`config.mk`:
```
export PLATFORM = asap7
export DESIGN_NAME = pc_fetch_sequencer
export DESIGN_NICKNAME = d
export VERILOG_FILES = /design/src/rtl/mips_pkg.sv /design/src/rtl/pc_next_sel.sv /design/src/rtl/pc_fetch_sequencer.sv
export SDC_FILE = /design/constraint.sdc
export NUM_CORES = 1
export LEC_CHECK = 0
export BUFFER_PORTS_ARGS = -buffer_cell BUFx4_ASAP7_75t_R
export CAP_MARGIN = 20
export CORE_UTILIZATION = 30
export CORNER = BC
export CTS_CLUSTER_SIZE = 16
export DETAILED_ROUTE_END_ITERATION = 8
export GPL_TIMING_DRIVEN = 0
export PLACE_DENSITY = 0.62
export SLEW_MARGIN = 20
export SYNTH_ARGS = -nofsm -noshare
export SYNTH_HDL_FRONTEND = slang
export SYNTH_HIERARCHICAL = 1
export SYNTH_MINIMUM_KEEP_SIZE = 0
export SYNTH_SLANG_ARGS = --single-unit
```
`constraint.sdc`:
```
# times in ps, capacitances in fF
create_clock -name clk -period 250 [get_ports clk]
set_input_delay 50 -clock clk [delete_from_list [all_inputs] [get_ports clk]]
set_output_delay 50 -clock clk [all_outputs]
set_load 0.5 [all_outputs]
```
`src/rtl/mips_pkg.sv`:
```
// mips_pkg: shared widths, reset PC and fetch FSM state encoding for the MIPS fetch path.
package mips_pkg;
    localparam int PC_W = 13;
    localparam int INSTR_W = 32;
    localparam logic [PC_W-1:0] RESET_PC = 13'h0000;
    typedef enum logic [1:0] {IDLE, FETCH, VALID} fetch_state_t;
endpackage

```
`src/rtl/pc_next_sel.sv`:
```
// pc_next_sel: combinational next-PC selection for the fetch sequencer.
//   i_pc            current PC
//   i_redir_valid   redirect request this cycle
//   i_redir_target  redirect target this cycle
//   i_pend_target   target latched by an earlier redirect during FETCH
//   i_slot_pend     deferred (delay-slot) target waiting   [PC_FETCH_DELAY_SLOT_EN]
//   i_slot_target   deferred target                        [PC_FETCH_DELAY_SLOT_EN]
//   o_slot_load     handshake redirect must be deferred    [PC_FETCH_DELAY_SLOT_EN]
//   o_hs_pc         PC to load at a decode handshake
//   o_fetch_pc      PC to reload when a redirected fetch is discarded
module pc_next_sel
    import mips_pkg::*;
(
    input  logic [PC_W-1:0] i_pc,
    input  logic            i_redir_valid,
    input  logic [PC_W-1:0] i_redir_target,
    input  logic [PC_W-1:0] i_pend_target,
`ifdef PC_FETCH_DELAY_SLOT_EN
    input  logic            i_slot_pend,
    input  logic [PC_W-1:0] i_slot_target,
    output logic            o_slot_load,
`endif
    output logic [PC_W-1:0] o_hs_pc,
    output logic [PC_W-1:0] o_fetch_pc
);
    logic [PC_W-1:0] w_seq_pc;

    // Wraps modulo 2^PC_W by width truncation.
    assign w_seq_pc   = i_pc + PC_W'(1);
    // A redirect arriving on the ack cycle itself is the most recent one, so it wins.
    assign o_fetch_pc = i_redir_valid ? i_redir_target : i_pend_target;
`ifdef PC_FETCH_DELAY_SLOT_EN
    // A waiting slot target overrides any redirect offered at this handshake.
    assign o_slot_load = i_redir_valid && !i_slot_pend;
    assign o_hs_pc     = i_slot_pend ? i_slot_target : w_seq_pc;
`else
    assign o_hs_pc     = i_redir_valid ? i_redir_target : w_seq_pc;
`endif
endmodule

```
`src/rtl/pc_fetch_sequencer.sv`:
```
// pc_fetch_sequencer: owns the PC, fetches words over req/ack and hands them to decode over valid/ready.
//   clk, rst                      clock, async active-high reset
//   run, halt                     run level, stop-after-handoff pulse
//   imem_req/addr/ack/rdata       instruction memory handshake
//   instr_valid/ready, instr, instr_pc   decode handshake and held instruction
//   redirect_valid/target         branch/jump redirect
//   busy                          sequencer not idle
// Optional: PC_FETCH_DELAY_SLOT_EN defers a handshake redirect by one instruction.
module pc_fetch_sequencer
    import mips_pkg::*;
(
    input  logic               clk,
    input  logic               rst,
    input  logic               run,
    input  logic               halt,
    output logic               imem_req,
    output logic [PC_W-1:0]    imem_addr,
    input  logic               imem_ack,
    input  logic [INSTR_W-1:0] imem_rdata,
    output logic               instr_valid,
    input  logic               instr_ready,
    output logic [INSTR_W-1:0] instr,
    output logic [PC_W-1:0]    instr_pc,
    input  logic               redirect_valid,
    input  logic [PC_W-1:0]    redirect_target,
    output logic               busy
);
    fetch_state_t       r_state;
    fetch_state_t       w_state_nx;
    logic [PC_W-1:0]    r_pc;
    logic [INSTR_W-1:0] r_instr;
    logic [PC_W-1:0]    r_instr_pc;
    logic               r_halt_pend;
    logic               r_redir_pend;
    logic [PC_W-1:0]    r_redir_tgt;
    logic               w_redir;
    logic               w_stop;
    logic [PC_W-1:0]    w_hs_pc;
    logic [PC_W-1:0]    w_fetch_pc;
`ifdef PC_FETCH_DELAY_SLOT_EN
    logic               r_slot_pend;
    logic [PC_W-1:0]    r_slot_tgt;
    logic               w_slot_load;
`endif

    // Any redirect seen during this fetch, including one on the ack cycle, discards its data.
    assign w_redir = r_redir_pend || redirect_valid;
    assign w_stop  = halt || r_halt_pend || !run;

    pc_next_sel u_next (
        .i_pc           (r_pc),
        .i_redir_valid  (redirect_valid),
        .i_redir_target (redirect_target),
        .i_pend_target  (r_redir_tgt),
`ifdef PC_FETCH_DELAY_SLOT_EN
        .i_slot_pend    (r_slot_pend),
        .i_slot_target  (r_slot_tgt),
        .o_slot_load    (w_slot_load),
`endif
        .o_hs_pc        (w_hs_pc),
        .o_fetch_pc     (w_fetch_pc)
    );

    always_ff @(posedge clk or posedge rst) begin
        if (rst) r_state <= IDLE;
        else     r_state <= w_state_nx;
    end

    always_comb begin
        w_state_nx = r_state;
        case (r_state)
            IDLE:    w_state_nx = run ? FETCH : IDLE;
            FETCH:   w_state_nx = (imem_ack && !w_redir) ? VALID : FETCH;
            VALID:   w_state_nx = instr_ready ? (w_stop ? IDLE : FETCH) : VALID;
            default: w_state_nx = IDLE;
        endcase
    end

    always_ff @(posedge clk or posedge rst) begin
        if (rst) begin
            r_pc         <= RESET_PC;
            r_instr      <= '0;
            r_instr_pc   <= '0;
            r_halt_pend  <= 1'b0;
            r_redir_pend <= 1'b0;
            r_redir_tgt  <= '0;
`ifdef PC_FETCH_DELAY_SLOT_EN
            r_slot_pend  <= 1'b0;
            r_slot_tgt   <= '0;
`endif
        end else begin
            case (r_state)
                IDLE: if (redirect_valid) r_pc <= redirect_target;
                FETCH: begin
                    if (halt) r_halt_pend <= 1'b1;
                    if (redirect_valid) begin
                        r_redir_pend <= 1'b1;
                        r_redir_tgt  <= redirect_target;
                    end
                    // Later assignment to r_redir_pend wins: the ack consumes the pending redirect.
                    if (imem_ack && w_redir) begin
                        r_pc         <= w_fetch_pc;
                        r_redir_pend <= 1'b0;
                    end else if (imem_ack) begin
                        r_instr    <= imem_rdata;
                        r_instr_pc <= r_pc;
                    end
                end
                VALID: begin
                    if (halt) r_halt_pend <= 1'b1;
                    if (instr_ready) begin
                        r_pc        <= w_hs_pc;
                        r_halt_pend <= 1'b0;
`ifdef PC_FETCH_DELAY_SLOT_EN
                        r_slot_pend <= w_slot_load;
                        if (w_slot_load) r_slot_tgt <= redirect_target;
`endif
                    end
                end
                default: ;
            endcase
        end
    end

    assign imem_req    = r_state == FETCH;
    assign imem_addr   = r_pc;
    assign instr_valid = r_state == VALID;
    assign busy        = r_state != IDLE;
    assign instr       = r_instr;
    assign instr_pc    = r_instr_pc;
endmodule

```
# [After elaboration in Yosys (flattened, before gate mapping)]
# Cells that the tools add are included.
[word_totals] register_bits=75
[classes] add_sub_neg=1 n_eq_ne=5 muxes=16 bitwise=1 n_reduce_logical=15
[op_table] cell="13-bit 2-to-1 mux" count=5
[op_table] cell="13-bit case mux with 3 select lines" count=1
[op_table] cell="13-bit by 1-bit adder with 13-bit output, second input constant" count=1
[op_table] cell="1-bit 2-to-1 mux" count=6
[op_table] cell="2-bit case mux with 3 select lines" count=1
[op_table] cell="2-bit nonzero test" count=3
[op_table] cell="2-bit 2-to-1 mux" count=2
[op_table] cell="2-bit by 1-bit inequality test with 1-bit output, second input constant" count=2
[op_table] cell="4-bit AND reduction" count=1
[op_table] cell="1-bit logical OR" count=3
[op_table] cell="3-bit AND reduction" count=1
[op_table] cell="3-bit nonzero test" count=1
[op_table] cell="2-bit by 1-bit equality test with 1-bit output, second input constant" count=1
[op_table] cell="2-bit equality test, second input constant" count=1
[op_table] cell="1-bit logical AND" count=2
[op_table] cell="1-bit logical NOT" count=2
[op_table] cell="2-bit logical NOT" count=1
[op_table] cell="2-bit inequality test, second input constant" count=1
[op_table] cell="1-bit case mux with 2 select lines" count=1
[op_table] cell="2-bit AND reduction" count=1
[op_table] cell="1-bit NOT" count=1

# [Longest topological paths before layout]
# Gate-level depths: netlist (run 1).
[logic_depth] depth_word=5 depth_mapped=10

# [Cells and area by module]
# Netlist (run 1), hierarchy kept.
[by_module_without_submodules] mod="pc_fetch_sequencer" n_inst=1 cells_each=424 area_each_um2=57.372 seq_area_each_um2=28.431
[by_module_without_submodules] mod="pc_next_sel" n_inst=1 cells_each=79 area_each_um2=7.946 seq_area_each_um2=0.000

# [Least setup slack after synthesis (run 1)]
# OpenSTA, ideal clock, no wires.
[synth_timing] path_type="reg2reg" from="reg r_pc[0] (netlist: imem_addr[0])" to="reg r_pc[7] (netlist: imem_addr[7])" arrival_ps=217.7 required_time_ps=235.4 slack_ps=17.6 stages_incl_launch_ff=11 path_buffers=1 synth_period_minus_slack_ps=232.4 cell_sequence="DFFASRHQNx1 INVx1 AND4x1 BUFx6f AND4x2 XNOR2x2 OAI21x1 NAND2x1 OA211x2 AOI21x1 AO21x2"
[synth_via] elab_chain_len=4
[synth_lines] item="from (decl)" line="pc_fetch_sequencer.sv:30" text="logic [PC_W-1:0] r_pc;"
[synth_lines] item="from (signal assigned)" line="pc_fetch_sequencer.sv:93" text="IDLE: if (redirect_valid) r_pc <= redirect_target;"
[synth_lines] item="from (signal assigned)" line="pc_fetch_sequencer.sv:102" text="r_pc <= w_fetch_pc;"
[synth_lines] item="from (signal assigned)" line="pc_fetch_sequencer.sv:112" text="r_pc <= w_hs_pc;"
[synth_lines] item="13-bit by 1-bit adder with 13-bit output" line="pc_next_sel.sv:29" text="assign w_seq_pc = i_pc + PC_W'(1);"
[synth_lines] item="13-bit 2-to-1 mux" line="pc_next_sel.sv:37" text="assign o_hs_pc = i_redir_valid ? i_redir_target : w_seq_pc;"
[synth_lines] item="named net w_hs_pc[7]" line="pc_fetch_sequencer.sv:38" text="logic [PC_W-1:0] w_hs_pc;"
[synth_lines] item="13-bit 2-to-1 mux" line="pc_fetch_sequencer.sv:111" text="if (instr_ready) begin"
[synth_lines] item="13-bit case mux with 3 select lines" line="pc_fetch_sequencer.sv:92" text="case (r_state)"
# The timed path passes the listed nets, and every way through them passes these cells. The select of a mux whose other input is x is not followed.
# A chain may end at the register's enable or synchronous reset.

# [Worst setup path after layout (run 1)]
# Same ends and word-level chain as after synthesis.

==> results of run 1 <==
-- report_power, final --
group | total (mW) | switching (mW) | internal [mW] | leakage [nW]
sequential | 0.927 | 0.138 | 0.789 | 9.17
clock | 0.334 | 0.175 | 0.159 | 1.49
combinational | 1.59 | 0.667 | 0.928 | 36.5
-- cell usage in the layout (no fill, tap or decap), types with 3 or more instances in the layout --
cell and instances:
BUFx4 121, INVx1 99, NAND2x1 86, DFFASRHQNx1 75, TIEHIx1 75, OA21x2 61, AO21x1 28, OA211x2 26
BUFx2 16, OAI21x1 14, AOI21x1 14, NOR2x1 13, AO21x2 11, AND2x2 9, XNOR2x2 7, BUFx3 6
BUFx6f 5, BUFx4f 5, OR3x1 5, AND3x1 4, INVx2 3, INVx4 3, AND4x2 3, XOR2x2 3
-- cell type report --
type                       instances  area [um2]  share of cell area [%]
buffer                            32       3.003                   3.493
tap                              108       3.149                   3.662
clock buffer                      12       1.502                   1.746
inverter                         102       4.505                   5.239
sequential                        75       28.43                   33.06
timing repair buffer             115       12.33                   14.34
multi-input combinational        293       29.42                   34.21
tie                               75       3.281                   3.815
clock inverter                     4      0.3645                  0.4239
-- registers in the layout, summed over array words and instances, names as in the netlist --
register,cells
instr_pc,13
r_state,2
r_redir_tgt,13
r_halt_pend,1
imem_addr,13
instr,32
r_redir_pend,1
-- logic make-up (layout without fill, tap and decap cells) --
family                    Yosys count  count (layout)  share of synthesized area, %
and+or+nand+nor                   126             126                         17.28
AOI/OAI and AO/OA                 157             157                         25.31
xor gates and xnor gates           10              10                         2.455
other                               1              75                       0.06696
buffers and inverters             134             265                         11.36
DFF                                75              75                         43.53
-- stage by stage --
step | util, % | hold WS (ps)
2_1_floorplan | - | 41.20
3_3_place_gp | 38.82 | 44.02
3_5_place_dp | 39.25 | 44.00
4_1_cts | 40.13 | 10.01
5_1_grt | 40.16 | 8.642
6_report | 40.16 | 11.44
-- worst max-delay path, cell delays in order (launching register included) --
cell and delay, ps:
DFFASRHQNx1 44, INVx2 17, AND4x1 28, BUFx6f 17
AND4x2 26, XNOR2x2 26, OAI21x1 10, NAND2x1 7
OA211x2 27, AOI21x1 11, AO21x2 17
-- what timing repair did --
action / in CTS / in global routing
endpoints found under the setup margin: 3 / 3
cloned: 0 / 0
gates resized for setup: 2 / 2
setup buffers: 0 / 0
-- metal layers --
metal | part of all wire (%) | wire length [um] | global-route usage (%) | vias to the layer above
M4 | 7.6 | 111 | 2.058 | 58
M7 | 0 | 0 | 0 | -
M2 | 44 | 652 | 15.99 | 2545
M3 | 44 | 649 | 12.01 | 222
M5 | 3.7 | 54 | 2.017 | 0
M1 | - | - | - | 1912
M6 | 0 | 0 | 0 | 0
-- cell usage after synthesis --
cell and n:
OR4x1 1, OR2x2 1, OA21x2 61, BUFx3 6, OAI21x1 14, OA211x2 26
NOR2x1 13, DFFASRHQNx1 75, AOI21x1 14, BUFx6f 5, XOR2x2 3, OR3x2 1
AND3x1 4, AO21x2 11, AND4x2 3, OR3x1 5, AND4x1 2, AND2x2 9
BUFx4f 4, TIEHIx1 1, AO21x1 28, AOI22x1 1, INVx1 102, XNOR2x2 7
AOI211x1 1, AND3x4 1, BUFx2 17, AO32x1 1, NAND2x1 86
-- worst paths after layout --
kind                                           from                         end  slack, ps
setup / recovery           imem_addr[0]$_DFFE_PP0P_    imem_addr[7]$_DFFE_PP0P_          5
hold / removal                             imem_ack    r_redir_pend$_DFFE_PP0P_         11
setup reg to reg           imem_addr[0]$_DFFE_PP0P_    imem_addr[7]$_DFFE_PP0P_          5
hold reg to reg            r_redir_pend$_DFFE_PP0P_    r_redir_pend$_DFFE_PP0P_         44
max in group asynchronous                       rst  r_redir_tgt[3]$_DFFE_PP0P_        142
min in group asynchronous                       rst       instr[16]$_DFFE_PP0P_         16
==> flow_summary_export.csv, run 1 <==
group,metric,value,unit
layout,num_antenna_cells,0,
worst_setup_path,r2r_cells,10,
min_path,hp-class,"primary input to flop",
placement,placedCellCount,800,
worst_setup_path,worstPathRequired,285,ps
sta,fin_worst_skew,2.892,ps
placement,dp_slack,-1.584,ps
routing,ant_nets,0,
synthesis,synthTopCellsByArea,"DFFASRHQNx1, NAND2x1, OA21x2",
global_route,grt_remaining_overflow,0,
floorplanning,initial_utilization,30.50,%
min_path,whs_path_depth,2,
layout,instances_no_fill,816,
placement,place.detailed.hpwl,1.132,mm
floorplanning,die_w,16.76,um
layout,drive_gt1_share,40.82,%
cts,cts_sinks,75,
synthesis,synth_area,65.32,um2
routing,post_drt_wl_per_cell,1.798,um
worst_setup_path,startpoint_type,"flop",
synthesis,yosysWarnings,33,
worst_setup_path,worstSetupPathType,"flop to flop",
sta,finalSetupViolations,0,
pwr,power_leakage,47.16,nW
routing,route.detailed.drc,0,
sta,max_slew_margin,83.25,%
sta,period_minus_slack,244.5,ps
cts,postCtsHoldBufs,0,
routing,firstDrtPassIters,2,
routing,drtIter0Drc,71,
floorplanning,fp.dieH,16.76,um
global_route,grt_pass1_vias,4570,
cts,clockBufferDepth,2,
sta,tightest_slew,53.59,ps
worst_setup_path,crit_path_end_kind,"flop",
floorplanning,io_pins,113,
global_route,grt_max_degree,25,
placement,place_area,84.05,um2
layout,layout.nets,755,
routing,vias,4737,
synthesis,syn_inst,503,
pwr,power_density,33200,nW/um2
pwr,p_total,2.855,mW
worst_setup_path,crit_arrival,280,ps
global_route,track_usage,6.512,%
sta,period_share,97.81,%
cts,clkTransAtPathRegs,19,ps
synthesis,yosysUniqueCellTypes,29,
sta,final_hold_viol_count,0,
cts,htree_levels,3,
layout,nFillCells,1122,
pwr,max-vdd-ir-drop,0.005537,V
floorplanning,die_area,280.7,um2
sta,slew_viol_final,0,
cts,clk_latency,48,ps
floorplanning,rows,54,
sta,fin_ws,5.463,ps
synthesis,syn_area_per_cell,0.1299,um2
placement,placement.io_buffers,112,
synthesis,ys_ff_latch,75,
cts,clockRootBuffer,"BUFx4",
synthesis,synth_area_leader_cell,"DFFASRHQNx1",
synthesis,yosysTopAreaCellShare,43.53,%
synthesis,yosysSeqAreaShare,43.53,%
sta,max_freq,4089,MHz
cts,cts_buffers,9,
floorplanning,core,214.2,um2
run_status,status,"finished clean",
layout,syn_to_final_growth,31.65,%
layout,postLayoutCellArea,85.99,um2
routing,via_per_inst,5.805,
sta,setup_tns,0,ps
job,cap_violations,0,
global_route,grt_pass1_wl,2.352,mm
routing,drt-total-wl,1.467,mm
sta,rsz0062_at_grt,"true",
cts,cts_tree,"done",
placement,place_congestion,0.5271,
worst_setup_path,cp_max_fo,8,
No activity file was read; power rests on OpenSTA's default activity.
==> inputs of run 2 (changes only) <==
Settings changed: PLACE_DENSITY 0.62 to 0.61.
==> flow_summary_export.csv, run 2 (synthesis results as in run 1) <==
group,metric,value,unit
worst_setup_path,r2r-end,"imem_addr[7]$_DFFE_PP0P_",
placement,placement.io_buffers,112,
layout,instances_no_fill,816,
worst_setup_path,worst-r2r-setup-slack,8,ps
placement,place_congestion,0.5181,
floorplanning,io_pins,113,
worst_setup_path,worstSetupPathType,"flop to flop",
routing,route.detailed.drc,0,
layout,postLayoutCellArea,85.79,um2
layout,nFillCells,1148,
layout,syn_to_final_growth,31.34,%
cts,htree_levels,3,
sta,rsz0062_at_grt,"false",
layout,layout_commonest_cell,"BUFx4",
sta,period_minus_slack,242.0,ps
routing,post_drt_wl_per_cell,1.798,um
min_path,whs_path_depth,2,
floorplanning,rows,54,
sta,tightest_slew,71.58,ps
cts,clockRootBuffer,"BUFx4",
layout,largest_register_ff_count,32,
layout,layout_common_cells,"BUFx4, INVx1, NAND2x1",
cts,cts_tree,"done",
worst_setup_path,r2r_cells,10,
sta,fin_worst_skew,2.621,ps
cts,clockBufferDepth,2,
placement,place.detailed.hpwl,1.131,mm
cts,clkTransAtPathRegs,18,ps
worst_setup_path,crit_arrival,277,ps
cts,cts_buffers,9,
placement,place_area,83.79,um2
worst_setup_path,r2r_start,"imem_addr[1]$_DFFE_PP0P_",
pwr,power_density,33230,nW/um2
layout,layout.nets,757,
floorplanning,die_w,16.76,um
sta,setup_tns,0,ps
cts,cts_sinks,75,
floorplanning,initial_utilization,30.50,%
global_route,track_usage,6.428,%
sta,slew_viol_final,0,
job,cap_violations,0,
sta,fin_ws,7.953,ps
layout,num_antenna_cells,0,
sta,finalSetupViolations,0,
layout,multi_input_area,29.42,um2
worst_setup_path,worstPathRequired,285,ps
placement,placedCellCount,799,
floorplanning,fp.dieH,16.76,um
sta,max_freq,4131,MHz
routing,vias,4817,
worst_setup_path,startpoint_type,"flop",
global_route,grt_pass1_vias,4439,
routing,ant_nets,0,
sta,period_share,96.82,%
min_path,hp-start,"imem_ack",
global_route,grt_remaining_overflow,0,
run_status,status,"finished clean",
routing,drt-total-wl,1.467,mm
min_path,hp-class,"primary input to flop",
cts,clk_latency,47,ps
sta,final_hold_viol_count,0,
sta,max_slew_margin,77.63,%
routing,drtIter0Drc,77,
routing,firstDrtPassIters,3,
worst_setup_path,cp_max_fo,8,
placement,dp_slack,-2.627,ps
global_route,grt_pass1_wl,2.295,mm
floorplanning,die_area,280.7,um2
worst_setup_path,crit_path_end_kind,"flop",
floorplanning,core,214.2,um2
global_route,grt_max_degree,34,
pwr,power_leakage,46.94,nW
pwr,max-vdd-ir-drop,0.006106,V
min_path,worstHoldEndpoint,"r_redir_pend$_DFFE_PP0P_",
routing,via_per_inst,5.903,
layout,regArea,28.43,um2
layout,drive_gt1_share,40.96,%
## run 2: changes by cell type in the layout (fill, tap and decap cells not counted), sizes merged
| cell | before | now |
|---|---|---|
| BUF | 159 | 160 |
| INV | 106 | 105 |
## run 2: worst max-delay path by stage
stage / start / slack (ps) / end
finish: imem_addr[1]$_DFFE_PP0P_ / 8 / imem_addr[7]$_DFFE_PP0P_
global route: imem_addr[1]$_DFFE_PP0P_ / 1 / imem_addr[7]$_DFFE_PP0P_
CTS: imem_addr[1]$_DFFE_PP0P_ / 1 / imem_addr[7]$_DFFE_PP0P_
detailed placement: imem_addr[0]$_DFFE_PP0P_ / -3 / imem_addr[7]$_DFFE_PP0P_
global placement: imem_addr[0]$_DFFE_PP0P_ / -2 / imem_addr[7]$_DFFE_PP0P_
floorplan: imem_addr[0]$_DFFE_PP0P_ / 18 / imem_addr[7]$_DFFE_PP0P_
## run 2: repair_timing
item / in CTS / in global routing
setup buffers: 0 / 3
hold endpoints to repair: 0 / 0
hold buffers: 0 / 0
gates resized for setup: 1 / 4
setup endpoints to repair: 2 / 4
## run 2: report_power, final
group / switching [mW] / internal [mW]
combinational: 0.672 / 0.938
clock: 0.165 / 0.147
sequential: 0.139 / 0.789
total: 0.976 / 1.87
## run 2: area by class of cell
type,instances,share of cell area (%)
Multi-Input combinational cell,293,34.30
Sequential cell,75,33.14
Timing Repair Buffer,117,14.38
Inverter,102,5.269
Tie cell,75,3.824
Tap cell,108,3.671
Buffer,32,3.501
Clock buffer,11,1.615
Clock inverter,3,0.3059
## run 2: critical path: stages (launching register included)
cell and delay (ps):
DFFASRHQNx1 44, INVx2 15, AND4x1 27, BUFx6f 16
AND4x2 26, XNOR2x2 26, OAI21x1 10, NAND2x1 7
OA211x2 27, AOI21x1 11, AO21x2 17
## run 2: through the flow
step	power, mW	hold WS [ps]	utilization, %
5_1_grt	2.968	9.315	40.06
4_1_cts	2.856	10.75	39.90
2_1_floorplan	2.070	41.20	-
3_3_place_gp	2.541	43.94	38.82
6_report	2.851	12.34	40.06
3_5_place_dp	2.546	44.68	39.13
## run 2: layer usage
layer / vias to the layer above / wire length [um] / global-route usage [%]
M7: - / 0 / 0
M6: 0 / 0 / 0
M5: 0 / 61 / 2.406
M4: 56 / 113 / 1.794
M3: 220 / 655 / 11.94
M2: 2627 / 636 / 15.53
M1: 1914 / - / -
==> inputs of run 3 (changes only) <==
==> constraint.sdc (replaced) <==
# times in ps, capacitances in fF
create_clock -name clk -period 250 [get_ports clk]
set_input_delay 25 -clock clk [delete_from_list [all_inputs] [get_ports clk]]
set_output_delay 25 -clock clk [all_outputs]
set_load 0.5 [all_outputs]
==> flow_summary_export.csv, run 3 (synthesis results as in run 1) <==
group,metric,value,unit
run_status,status,"finished clean",
worst_setup_path,critPathTopFamily,"compound AO/OA/AOI/OAI gates",
worst_setup_path,crit_arrival,276,ps
routing,firstDrtPassIters,3,
layout,syn_to_final_growth,36.85,%
cts,clockBufferDepth,2,
worst_setup_path,critical-path-max-stage-delay,44,ps
worst_setup_path,critPathSlowestCell,"DFFASRHQNx1",
routing,vias,5003,
cts,clkTransAtPathRegs,19,ps
cts,cts_buffers,9,
sta,tightest_slew,71.96,ps
worst_setup_path,worstSetupPathType,"flop to flop",
worst_setup_path,cp_max_fo,8,
layout,num_antenna_cells,0,
cts,cts_sinks,75,
global_route,grt_pass1_wl,2.378,mm
cts,clockRootBuffer,"BUFx4",
sta,final_hold_viol_count,0,
floorplanning,die_area,280.7,um2
routing,m2Wirelength,645,um
floorplanning,die_w,16.76,um
cts,htree_levels,3,
worst_setup_path,path_buf_inv,2,
worst_setup_path,worst-r2r-setup-slack,9,ps
cts,cts_tree,"done",
global_route,grt_remaining_overflow,0,
worst_setup_path,worstPathRequired,285,ps
sta,max_slew_margin,77.51,%
layout,layout.nets,807,
routing,via_per_inst,5.777,
sta,period_share,96.55,%
floorplanning,io_pins,113,
routing,m4_wirelength,107,um
worst_setup_path,r2r-end,"imem_addr[7]$_DFFE_PP0P_",
layout,drive_gt1_share,44.85,%
sta,rsz0062_at_grt,"false",
pwr,power_leakage,49.08,nW
sta,fin_worst_skew,2.555,ps
global_route,track_usage,6.608,%
layout,nFillCells,1128,
cts,clk_latency,47,ps
sta,period_minus_slack,241.4,ps
pwr,max-vdd-ir-drop,0.006122,V
floorplanning,rows,54,
routing,route.detailed.drc,0,
floorplanning,initial_utilization,30.50,%
worst_setup_path,r2r_cells,10,
placement,placement.io_buffers,112,
worst_setup_path,startpoint_type,"flop",
global_route,grt_pass1_vias,4717,
floorplanning,core,214.2,um2
layout,layout_commonest_cell,"BUFx4",
layout,multi_input_area,29.42,um2
placement,place_congestion,0.5181,
floorplanning,fp.dieH,16.76,um
placement,place.detailed.hpwl,1.131,mm
routing,ant_nets,0,
layout,regArea,28.43,um2
job,cap_violations,0,
placement,placedCellCount,799,
worst_setup_path,cp_cell_sequence,"INVx2, AND4x1, BUFx6f, AND4x2, XNOR2x2, OAI21x1, NAND2x1, OA211x2, AOI21x1, AO21x2",
layout,instances_no_fill,866,
layout,postLayoutCoreUtil,41.74,%
global_route,grt_max_degree,34,
routing,drt-total-wl,1.495,mm
routing,wl_m3,688,um
worst_setup_path,r2r_start,"imem_addr[1]$_DFFE_PP0P_",
min_path,hp-class,"primary input to asynchronous set/reset pin",
routing,post_drt_wl_per_cell,1.726,um
layout,layout_common_cells,"BUFx4, INVx1, NAND2x1",
layout,largest_register_ff_count,32,
pwr,power_density,32060,nW/um2
routing,drtIter0Drc,85,
pwr,p_total,2.866,mW
sta,slew_viol_final,0,
sta,finalSetupViolations,0,
sta,max_freq,4143,MHz
worst_setup_path,crit_path_end_kind,"flop",
## run 3: cell types whose count changed in the layout (fill, tap and decap cells not counted), sizes merged
cell and delta:
BUF +50
## run 3: layer usage
layer | share of wire, % | global-route usage [%] | up-vias
M7 | 0 | 0 | -
M6 | 0 | 0 | 0
M5 | 3.6 | 2.262 | 0
M4 | 7.2 | 1.669 | 56
M3 | 46 | 12.64 | 223
M2 | 43 | 15.87 | 2710
M1 | - | - | 2014
## run 3: worst max-delay path by stage
stage / startpoint / end / slack [ps] / cells past startpoint
after floorplan: imem_addr[0]$_DFFE_PP0P_ / imem_addr[7]$_DFFE_PP0P_ / 18 / 10
after global placement: imem_addr[0]$_DFFE_PP0P_ / imem_addr[7]$_DFFE_PP0P_ / -2 / 10
after detailed placement: imem_addr[0]$_DFFE_PP0P_ / imem_addr[7]$_DFFE_PP0P_ / -3 / 10
after CTS: imem_addr[1]$_DFFE_PP0P_ / imem_addr[7]$_DFFE_PP0P_ / 1 / 10
after global routing: imem_addr[1]$_DFFE_PP0P_ / imem_addr[7]$_DFFE_PP0P_ / 1 / 10
final: imem_addr[1]$_DFFE_PP0P_ / imem_addr[7]$_DFFE_PP0P_ / 9 / 10
## run 3: what timing repair did
action,4_1_cts,5_1_grt
hold endpoints to repair,65,0
setup buffers,0,3
hold buffers,50,0
pin swaps,0,0
setup endpoints to repair,2,3
gates resized for setup,1,2
## run 3: power by group
group | total (mW) | switching [mW] | leakage (nW) | internal (mW)
Combinational | 1.63 | 0.677 | 38.6 | 0.949
Clock | 0.312 | 0.165 | 1.34 | 0.147
Sequential | 0.929 | 0.139 | 9.17 | 0.789
Total | 2.87 | 0.981 | 49.1 | 1.89
## run 3: area by class of cell
| type | instances | area share [%] |
|---|---|---|
| Buffer | 32 | 3.311 |
| Clock buffer | 11 | 1.550 |
| Clock inverter | 3 | 0.2936 |
| Inverter | 102 | 5.056 |
| Multi-Input combinational cell | 293 | 32.91 |
| Sequential cell | 75 | 31.81 |
| Tap cell | 108 | 3.523 |
| Tie cell | 75 | 3.670 |
| Timing Repair Buffer | 167 | 17.88 |
## run 3: metrics by stage
stage          setup TNS (ps)  area (um2)  worst slack, ps  hold WS, ps
2_1_floorplan               0       68.56            17.64        20.46
4_1_cts                     0       89.10            1.489        4.353
5_1_grt                     0       89.39            1.168        2.733
6_report                    0       89.39            8.624        5.981
3_3_place_gp           -1.745       83.14           -1.745        38.70
3_5_place_dp           -2.627       83.79           -2.627        38.71
## run 3: worst register-to-register path, delay by kind of cell (launching register included)
family / cells / stage delay (ps)
xor gates and xnor gates: 1 / 26
DFF: 1 / 44
buffers and inverters: 2 / 32
and+or+nand+nor: 3 / 62
AOI/OAI and AO/OA: 4 / 65
